<file path="config.mk">
export PLATFORM = ihp-sg13g2
export DESIGN_NAME = memory_stage
export DESIGN_NICKNAME = d
export VERILOG_FILES = /design/src/rtl/memory_stage.sv
export SDC_FILE = /design/constraint.sdc
export NUM_CORES = 1
export LEC_CHECK = 0
export ABC_CLOCK_PERIOD_IN_PS = 2200
export BUFFER_PORTS_ARGS = -buffer_cell sg13g2_buf_2
export CORE_ASPECT_RATIO = 1.1
export CORE_MARGIN = 20
export CORE_UTILIZATION = 50
export CTS_CLUSTER_DIAMETER = 30
export DETAILED_ROUTE_END_ITERATION = 16
export PLACE_DENSITY = 0.89
export SYNTH_ARGS = -nofsm -noshare
export SYNTH_HDL_FRONTEND = slang
export SYNTH_SLANG_ARGS = --single-unit
</file>
<file path="constraint.sdc">
create_clock -name CLK -period 2.2 [get_ports CLK]
set_input_delay 0.22 -clock CLK [delete_from_list [all_inputs] [get_ports CLK]]
set_output_delay 0.22 -clock CLK [all_outputs]
set_load 0.01 [all_outputs]
</file>
<file path="src/rtl/memory_stage.sv">
// MEM pipeline stage: issues data-memory accesses, resolves branches/jumps on
// completion, and registers the MEM/WB latch. States: IDLE, WAIT, HALTED.
module memory_stage (
    input  logic        CLK,
    input  logic        nRST,
    input  logic        ex_valid,
    input  logic [31:0] ex_aluout,
    input  logic        ex_zero,
    input  logic [31:0] ex_wdat,
    input  logic        ex_dren,
    input  logic        ex_dwen,
    input  logic [4:0]  ex_wsel,
    input  logic        ex_regwr,
    input  logic        ex_wsig,
    input  logic        ex_halt,
    input  logic        ex_beq,
    input  logic        ex_bne,
    input  logic        ex_jsig,
    input  logic        ex_jrsig,
    input  logic [31:0] ex_brval,
    input  logic [31:0] ex_laddr,
    output logic        dmemREN,
    output logic        dmemWEN,
    output logic [31:0] dmemaddr,
    output logic [31:0] dmemstore,
    input  logic [31:0] dmemload,
    input  logic        dhit,
    output logic        mem_stall,
    output logic        pc_redirect,
    output logic [31:0] pc_target,
    output logic        flush,
    output logic [31:0] wb_wdat,
    output logic [4:0]  wb_wsel,
    output logic        wb_wen,
    output logic        wb_halt
);

    localparam logic [1:0] ST_IDLE   = 2'd0;
    localparam logic [1:0] ST_WAIT   = 2'd1;
    localparam logic [1:0] ST_HALTED = 2'd2;

    logic [1:0]  state;
    logic [31:0] addr_p1;
    logic [31:0] store_p1;
    logic        ren_p1;
    logic        wen_p1;

    logic mem_req;
    logic issue;
    logic in_wait;
    logic pending;
    logic complete;
    logic taken;

    always_comb begin
        // A halt never issues a memory access, even if its enables are set.
        mem_req  = ex_valid & (ex_dren | ex_dwen) & ~ex_halt;
        issue    = nRST & (state == ST_IDLE) & mem_req;
        in_wait  = nRST & (state == ST_WAIT);
        pending  = issue | in_wait;
        complete = nRST & (((state == ST_IDLE) & ex_valid & ~mem_req) | (pending & dhit));
        taken    = ex_jrsig | ex_jsig | (ex_beq & ex_zero) | (ex_bne & ~ex_zero);

        dmemREN   = 1'b0;
        dmemWEN   = 1'b0;
        dmemaddr  = '0;
        dmemstore = '0;
        if (issue) begin
            dmemREN   = ex_dren & ~ex_dwen;
            dmemWEN   = ex_dwen;
            dmemaddr  = ex_aluout;
            dmemstore = ex_wdat;
        end else if (in_wait) begin
            dmemREN   = ren_p1;
            dmemWEN   = wen_p1;
            dmemaddr  = addr_p1;
            dmemstore = store_p1;
        end

        mem_stall   = pending & ~dhit;
        pc_redirect = complete & taken;
        flush       = complete & taken;
        pc_target   = '0;
        if (nRST) begin
            pc_target = ex_jrsig ? ex_laddr : ex_brval;
        end
    end

    // Request captured at issue so WAIT presents a stable access.
    always_ff @(posedge CLK) begin
        if (issue) begin
            addr_p1  <= ex_aluout;
            store_p1 <= ex_wdat;
            ren_p1   <= ex_dren & ~ex_dwen;
            wen_p1   <= ex_dwen;
        end
    end

    always_ff @(posedge CLK or negedge nRST) begin
        if (!nRST) begin
            state   <= ST_IDLE;
            wb_wdat <= '0;
            wb_wsel <= '0;
            wb_wen  <= 1'b0;
            wb_halt <= 1'b0;
        end else begin
            wb_wen <= complete & ex_regwr;
            if (complete) begin
                wb_wdat <= ex_wsig ? dmemload : ex_aluout;
                wb_wsel <= ex_wsel;
            end
            case (state)
                ST_IDLE: begin
                    if (complete && ex_halt) begin
                        state   <= ST_HALTED;
                        wb_halt <= 1'b1;
                    end else if (issue && !dhit) begin
                        state <= ST_WAIT;
                    end
                end
                ST_WAIT: begin
                    if (dhit) begin
                        state <= ST_IDLE;
                    end
                end
                ST_HALTED: begin
                    state   <= ST_HALTED;
                    wb_halt <= 1'b1;
                end
                default: state <= ST_IDLE;
            endcase
        end
    end

endmodule
</file>
==> results_dict.tcl, run 1 <==
set metrics [dict create \
    drt_iter0_markers 225 \
    fin_nets 1107 \
    drcViolationCount 0 \
    dieArea_um2 34290 \
    layout_commonest_cell "buf_2" \
    cts_root_buf "buf_8" \
    io_pins 319 \
    ys_types 24 \
    place_congestion 0.6615 \
    layout-drive-gt1-share_pct 37.59 \
    grt_max_degree 17 \
    slew_viol_final 0 \
    finalCriticalPeriod_ns 1.849 \
    diodes 0 \
    endpoint "dmemstore[6]" \
    avgSynthCellArea_um2 20.82 \
    max_freq_ghz 0.5409 \
    worstPathArrival_ns 1.63 \
    layout_common_cells "buf_2, mux2_1, dfrbpq_1" \
    reg2reg_from "state[0]" \
    finalHoldViolCount 0 \
    wirelength_um 27610 \
    rrSetupSlack_ns 0.62 \
    syn_inst 506 \
    p_leak_uw 0.4797 \
    synth_comb_area_leader "multiplexers" \
    status "complete, but fails checks" \
    dr_wl_metal3_um 13210 \
    start_util_pct 51.86 \
    synth_xor_area_share_pct 0 \
    crit_fanout 8 \
    drt_first_pass_iters 4 \
    failed_checks "fanout limit" \
    cap_viol_max_count 0 \
    rsz0062_at_grt "no" \
    finalCritPeriodShare_pct 84.03 \
    fanout_violations 1 \
    metal4_length_um 669 \
    antenna_found_initial 0 \
    areaGrowthSynthToFinish_pct 38.07 \
    clock_latency_ns 0.30 \
    synth-seq-cells 107 \
    clk_path_buf_depth 2 \
    overflow 0 \
    cts-buffers-inserted 17 \
    cts_tree "done" \
    start_kind "flip-flop" \
    yosysSeqAreaShare_pct 49.78 \
    yosysWarnings 1 \
    power_density_nw_per_um2 371.0 \
    skew_ns 0.004113 \
    fin_tns_setup_ns 0 \
    num_rows 39 \
    cp_slowest_cell "nor4_2" \
    grt_pass1_vias 5277 \
    maxSlewHeadroom_pct 80.14 \
    grt_usage_pct 10.64 \
    metal2_length_um 13720 \
    cpMostUsedCell "buf_2" \
    yosys.area_share.simple_pct 4.876 \
    critical_path.max_stage_delay_ns 0.33 \
    peakVddDrop_mv 7.148 \
    grt_pass1_wl_um 39690 \
    critical_path_required_ns 1.98 \
    tapCellCount 0 \
    htreeDepth 4 \
    die_h_um 192.2 \
    viasPerCell 5.378 \
    setup_viol 0 \
    worst_slew_pin_slew_ns 0.4980 \
    post_drt_wl_per_cell_um 29.66 \
    yosys-mux-area-fraction_pct 28.60 \
    synth_compound_area_share_pct 7.265 \
    stdcell_count 931 \
    hp-class "input port to flip-flop" \
    dp_hpwl_um 23430 \
    core-area_um2 20310 \
    die_x_um 178.4 \
    vias 5007 \
    place_inst 909 \
    clkTransAtPathRegs_ns 0.03 \
    clock_sinks 107 \
    startpoint "state[0]" \
    io_buffers 318 \
    postCtsSetupRepairBufs 0 \
    cp-end-kind "primary output" \
    crit_type "flip-flop to primary output" \
    post_cts_resized 0 \
    r2r_end "wb_wdat[7]" \
    ctsHoldBuffers 0 \
    drtAntennaViolNets 0 \
    reg2reg_depth 6 \
    cp_cell_sequence "or2_1, nor4_2, buf_8, buf_1, buf_2, a22oi_1, inv_1, buf_2" \
    syn_area_um2 10530 \
    hold_depth 2 \
]
metal layers:
layer   part of all wire [%]  GRT usage (%)
Metal5                 0.025              0
Metal4                   2.4         0.3046
Metal3                    48          17.61
Metal2                    50          25.52
cells in the mapped netlist (all sizes together):
| cell | n | area (um^2) |
|---|---|---|
| nor2b | 3 | 30.84 |
| or2 | 3 | 27.22 |
| a22oi | 65 | 705.2 |
| or3 | 1 | 12.70 |
| nor4 | 2 | 32.66 |
| dfrbpq | 107 | 5242 |
| nand2 | 1 | 10.89 |
| and2 | 33 | 299.4 |
| buf | 41 | 631.4 |
| mux2 | 166 | 3012 |
| tiehi | 1 | 7.258 |
| inv | 66 | 359.3 |
| nor3 | 3 | 27.22 |
| and3 | 1 | 12.70 |
| a21oi | 1 | 9.072 |
| nand3 | 1 | 9.072 |
| a21o | 4 | 50.80 |
| nor2 | 7 | 50.80 |
power by group:
group,internal [uW],total [uW],switching [uW]
Sequential,3010,3100,97.5
Combinational,382,654,271
Clock,1090,1640,543
layout make-up:
class | count | area [um^2]
fillers | 889 | 5766
flip-flops and latches | 107 | 5242
multi-input cells | 291 | 4293
repair buffers | 379 | 3393
clock buffers | 17 | 749.3
tie cells | 66 | 479.0
inverters | 66 | 359.3
clock inverters | 5 | 27.22
registers in the layout, summed over array words and instances, names as in the netlist:
name and count:
addr_p1 32, store_p1 32, wb_wdat 32, wb_wsel 5
state 2, ren_p1 1, wb_halt 1, wb_wen 1
wen_p1 1
cells by family after synthesis:
| kind of cell | Yosys count |
|---|---|
| DFF | 107 |
| AOI/OAI and AO/OA | 70 |
| buffers and inverters | 107 |
| muxes | 166 |
| and+or+nand+nor | 55 |
| other | 1 |
worst min path at each step:
stage / startpoint / endpoint / slack [ns]
after floorplan: state[0] / state[1] / 0.27
after global placement: state[1] / state[0] / 0.29
after detailed placement: state[1] / state[0] / 0.30
after CTS: ex_regwr / wb_wen / 0.06
after global routing: ex_regwr / wb_wen / 0.06
final: dhit / state[0] / 0.07
per-stage QoR:
stage / utilization (%) / instance area [um^2] / setup slack [ns] / total power, uW / hold WS, ns
after global placement: 67.78 / 13770 / 0.5321 / 3749 / 0.2925
after detailed placement: 67.78 / 13770 / 0.5332 / 3779 / 0.2951
after floorplan: - / 11000 / 0.9702 / 3405 / 0.2694
final: 71.61 / 14540 / 0.3514 / 5396 / 0.07464
after global routing: 71.61 / 14540 / 0.2245 / 5565 / 0.05629
after CTS: 71.61 / 14540 / 0.3563 / 5427 / 0.06375
critical path: cells and delay by family, from the launching register on:
kind | cells | cell delay, ns
compound gates | 1 | 0.09
flops | 1 | 0.20
buf+inv | 5 | 0.55
simple gates | 2 | 0.49
No activity file was read; power rests on OpenSTA's default activity.
==> run 2: changes to the inputs <==
ABC_CLOCK_PERIOD_IN_PS = 1600   (was 2200)
CORE_UTILIZATION = 43   (was 50)
PLACE_DENSITY = 0.82   (was 0.89)
clock period = 1.6 ns   (was 2.2 ns; I/O delays follow)
==> results_dict.tcl, run 2 (synthesized netlist as in run 1, its figures left out) <==
set metrics [dict create \
    startpoint "state[1]" \
    die_x_um 189.2 \
    fin_nets 1114 \
    fin_util_pct 62.07 \
    ctsHoldBuffers 0 \
    peakVddDrop_mv 15.90 \
    overflow 0 \
    io_pins 319 \
    cp-end-kind "primary output" \
    critPathBufInv 5 \
    vias 5056 \
    tapCellCount 0 \
    crit_fanout 8 \
    sequentialPowerShare_pct 57.5 \
    cp_cell_sequence "or2_1, nor4_2, buf_8, buf_2, buf_4, a22oi_1, inv_1, buf_2" \
    start_util_pct 44.59 \
    fin_tns_setup_ns 0 \
    status "complete, but fails checks" \
    start_kind "flip-flop" \
    cap_viol_max_count 0 \
    clkTransAtPathRegs_ns 0.03 \
    die_h_um 204.1 \
    clock_latency_ns 0.30 \
    p_comb_share_pct 11.8 \
    maxSlewHeadroom_pct 90.16 \
    drcViolationCount 0 \
    skew_ns 0.01459 \
    core-area_um2 23620 \
    num_rows 42 \
    crit_type "flip-flop to primary output" \
    worst_slew_pin_slew_ns 0.2468 \
    worstPathArrival_ns 1.38 \
    wirelength_um 27920 \
    dieArea_um2 38630 \
    p_sw_share_pct 16.84 \
    clk_path_buf_depth 2 \
    cts-buffers-inserted 17 \
    areaGrowthSynthToFinish_pct 39.22 \
    finalHoldViolCount 0 \
    crit_family "buffers and inverters" \
    post_drt_wl_per_cell_um 29.77 \
    critical_path_required_ns 1.44 \
    clock_sinks 107 \
    finalCritPeriodShare_pct 95.97 \
    p_leak_uw 0.6758 \
    critical_path.max_stage_delay_ns 0.20 \
    p_switching_uw 1249 \
    grt_pass1_wl_um 39850 \
    setup_viol 0 \
    viasPerCell 5.390 \
    finalCriticalPeriod_ns 1.535 \
    cts_tree "done" \
    grt_max_degree 17 \
    reg2reg_from "state[1]" \
    drt_iter0_markers 164 \
    hp-start "ex_regwr" \
    dp_hpwl_um 23690 \
    diodes 0 \
    cp_slowest_cell "dfrbpq_2" \
    max_freq_ghz 0.6513 \
    layout_commonest_cell "buf_2" \
    grt_pass1_vias 5310 \
    p_clk_share_pct 30.6 \
    reg_top3 "addr_p1: 32 flops, store_p1: 32 flops, wb_wdat: 32 flops" \
    drt_first_pass_iters 4 \
    failed_checks "fanout limit" \
    io_buffers 318 \
    layout_common_cells "buf_2, mux2_1, dfrbpq_1" \
    grt_usage_pct 9.358 \
    htreeDepth 4 \
    antenna_found_initial 0 \
    internal_power_uw 6165 \
    hp-class "input port to flip-flop" \
    layout-drive-gt1-share_pct 38.70 \
    cts_root_buf "buf_8" \
    fanout_violations 1 \
    power_density_nw_per_um2 505.6 \
    slew_viol_final 0 \
    place_congestion 0.5939 \
    cpMostUsedCell "buf_2" \
    drtAntennaViolNets 0 \
]
[run 2: cell types whose count changed in the layout (fill, tap and decap cells not counted)]
cell / previous run / this run
buf_4: 0 / 6
buf_8: 4 / 5
buf_1: 49 / 45
buf_2: 327 / 331
dfrbpq_1: 107 / 105
dfrbpq_2: 0 / 2
[run 2: through the flow]
| stage | hold slack [ns] | cells | setup WS (ns) | power, uW | cell area, um^2 |
|---|---|---|---|---|---|
| 3_3_place_gp | 0.2953 | 914 | 0.2602 | 5151 | 13810 |
| 2_1_floorplan | 0.2181 | 571 | 0.4902 | 4682 | 11000 |
| 6_report | 0.02444 | 938 | 0.06451 | 7414 | 14660 |
| 3_5_place_dp | 0.2871 | 914 | 0.2072 | 5178 | 13810 |
| 4_1_cts | 0.008721 | 938 | -0.0002753 | 7455 | 14620 |
| 5_1_grt | 0.01706 | 938 | -0.01994 | 7637 | 14660 |
[run 2: layer usage]
layer	GRT usage [%]	share of wire, %	wire length, um
Metal3	13.59	40	11160
Metal5	0	0.18	51
Metal4	0.1956	2.7	758
Metal2	25.00	57	15950
[run 2: worst reg2reg max path, delay by kind of cell (launching register included)]
kind / cells / stage delay [ns]
buffers and inverters: 3 / 0.52
DFF: 1 / 0.20
muxes: 1 / 0.21
and+or+nand+nor: 2 / 0.14
AOI/OAI and AO/OA: 1 / 0.10
[run 2: timing repair]
action | 4_1_cts | 5_1_grt
setup endpoints to repair | 41 | 49
pin swaps | 2 | 1
gates resized for setup | 9 | 10
setup buffers | 2 | 0
[run 2: path summary, 6_finish.rpt]
kind	endpoint	cells past startpoint	slack, ns
max	dmemstore[30]	8	0.06
min	wb_wen	2	0.02
max reg2reg	wb_wdat[9]	7	0.32
min reg2reg	state[0]	1	0.29
max in group asynchronous	wb_wdat[20]	5	0.51
min in group asynchronous	state[0]	1	0.06
[run 2: layout make-up]
| cell class | instances | area, um^2 |
|---|---|---|
| fill | 1191 | 8960 |
| sequential | 107 | 5245 |
| multi-input combinational | 291 | 4293 |
| timing repair buffer | 386 | 3511 |
| clock buffer | 17 | 749.3 |
| tie | 66 | 479.0 |
| inverter | 66 | 359.3 |
| clock inverter | 5 | 27.22 |
[run 2: power groups by stage]
stage | Sequential (uW) | Clock (uW) | Combinational (uW)
6_report | 4270 | 2270 | 878
5_1_grt | 4290 | 2390 | 953
3_3_place_gp | 4290 | 0 | 865
3_5_place_dp | 4300 | 0 | 881
2_1_floorplan | 4310 | 0 | 376
4_1_cts | 4270 | 2300 | 883
==> run 3: changes to the inputs <==
CELL_PAD_IN_SITES_DETAIL_PLACEMENT = 0   (was default)
CELL_PAD_IN_SITES_GLOBAL_PLACEMENT = 1   (was default)
CORE_UTILIZATION = 34   (was 43)
PLACE_DENSITY = 0.83   (was 0.82)
==> results_dict.tcl, run 3 (synthesized netlist as in run 1, its figures left out) <==
set metrics [dict create \
    layout-drive-gt1-share_pct 38.05 \
    grt_pass1_wl_um 39970 \
    hp-start "dhit" \
    die_x_um 207.8 \
    p_leak_uw 1.077 \
    worst_slew_pin_slew_ns 0.2646 \
    start_util_pct 34.65 \
    clock_sinks 107 \
    vias 4950 \
    critical_path_required_ns 1.44 \
    tapCellCount 0 \
    layout_common_cells "buf_2, mux2_1, dfrbpq_1" \
    use_metal2_pct 20.35 \
    dieArea_um2 46670 \
    critPathBufInv 4 \
    hold_depth 2 \
    clk_path_buf_depth 2 \
    place_area_um2 13860 \
    diodes 0 \
    wirelength_um 27670 \
    die_h_um 224.6 \
    rrSetupSlack_ns 0.22 \
    reg2reg_from "state[0]" \
    cp_slowest_cell "nor4_2" \
    reg2reg_depth 9 \
    cp_cell_sequence "or2_1, nor4_2, buf_8, buf_2, a22oi_1, inv_1, buf_2" \
    overflow 0 \
    io_pins 319 \
    cap_viol_max_count 0 \
    layout_commonest_cell "buf_2" \
    r2r_end "wb_wsel[0]" \
    grt_use_metal4_pct 0.08421 \
    path_depth 7 \
    slew_viol_final 0 \
    start_kind "flip-flop" \
    finalHoldViolCount 0 \
    fin_area_um2 14820 \
    crit_family "buffers and inverters" \
    fin_util_pct 48.76 \
    grt_pass1_vias 5322 \
    cts_tree "done" \
    top_usage_layer "Metal2" \
    setup_ws_ns 0.08860 \
    reg_top3 "addr_p1: 32 flops, store_p1: 32 flops, wb_wdat: 32 flops" \
    clkTransAtPathRegs_ns 0.03 \
    fin_nets 1122 \
    max_freq_ghz 0.6616 \
    antenna_found_initial 0 \
    dr_wl_metal3_um 11300 \
    drtAntennaViolNets 0 \
    cts-buffers-inserted 17 \
    crit_fanout 8 \
    startpoint "state[0]" \
    io_buffers 318 \
    metal2_length_um 15610 \
    skew_ns 0.009451 \
    htreeDepth 4 \
    areaGrowthSynthToFinish_pct 40.71 \
    place_inst 918 \
    min_to "state[0]" \
    fanout_violations 1 \
    drcViolationCount 0 \
    stdcell_count 946 \
    grt_usage_pct 7.808 \
    place_congestion 0.6367 \
    drt_first_pass_iters 4 \
    viasPerCell 5.233 \
    crit_type "flip-flop to primary output" \
    setup_viol 0 \
    drt_iter0_markers 187 \
    metal4_length_um 750 \
    post_drt_wl_per_cell_um 29.25 \
    peakVddDrop_mv 5.941 \
    post-place-ws_ns 0.1360 \
    cp-end-kind "primary output" \
    clock_latency_ns 0.30 \
    hp-class "input port to flip-flop" \
    maxSlewHeadroom_pct 89.45 \
    critical_path.max_stage_delay_ns 0.22 \
    dp_hpwl_um 23410 \
    metal3_usage_pct 11.65 \
    worstPathArrival_ns 1.35 \
    core-area_um2 30390 \
    finalCritPeriodShare_pct 94.46 \
    grt_max_degree 17 \
    rsz0062_at_grt "yes" \
    status "complete, but fails checks" \
    num_rows 48 \
    finalCriticalPeriod_ns 1.511 \
    fin_tns_setup_ns 0 \
    cts_root_buf "buf_8" \
    power_density_nw_per_um2 501.0 \
    cpMostUsedCell "buf_2" \
    failed_checks "fanout limit" \
]
-- run 3: cell types whose count changed in the layout (fill, tap and decap cells not counted) --
cell	before	now
dlygate4sd3_1	0	1
buf_1	45	55
buf_8	5	13
buf_2	331	324
buf_4	6	2
-- run 3: repair_timing --
item / CTS / global route
resized for setup: 9 / 17
hold endpoints to repair: 1 / 0
pin swaps: 2 / 5
hold buffers: 1 / 0
setup buffers: 1 / 4
setup endpoints to repair: 31 / 55
-- run 3: area by class of cell --
class	instances	area [um^2]
Fill cell	1773	15570
Sequential cell	107	5245
Tie cell	66	479.0
Multi-Input combinational cell	291	4293
Clock inverter	5	27.22
Timing Repair Buffer	394	3667
Inverter	66	359.3
Clock buffer	17	749.3
-- run 3: worst max-delay path by stage --
stage | to | slack, ns
2_1_floorplan | pc_redirect | 0.49
3_3_place_gp | dmemaddr[5] | 0.17
3_5_place_dp | dmemstore[8] | 0.14
4_1_cts | dmemstore[7] | -0.008
5_1_grt | dmemstore[10] | -0.0008
6_report | dmemaddr[5] | 0.09
-- run 3: power breakdown --
part / switching (uW) / internal [uW]
sequential: 126 / 4130
clock: 777 / 1510
combinational: 353 / 528
total: 1260 / 6170
-- run 3: through the flow --
stage / power (uW) / hold WS (ns)
final: 7425 / 0.02451
after global routing: 7686 / 0.008894
after CTS: 7490 / 0.009693
after detailed placement: 5178 / 0.2971
after global placement: 5164 / 0.2947
after floorplan: 4682 / 0.2181
-- run 3: worst register-to-register path: stages (launching register included) --
cell	delay, ns
dfrbpq_2	0.19
or2_1	0.10
buf_1	0.07
buf_1	0.09
nor2_1	0.04
a22oi_1	0.08
buf_4	0.15
buf_2	0.12
buf_1	0.21
mux2_1	0.21
-- run 3: routing by layer --
| layer | vias to the layer above | share of wire (%) |
|---|---|---|
| Metal3 | 69 | 41 |
| Metal5 | - | 0.051 |
| Metal1 | 2658 | - |
| Metal4 | 2 | 2.7 |
| Metal2 | 2221 | 56 |
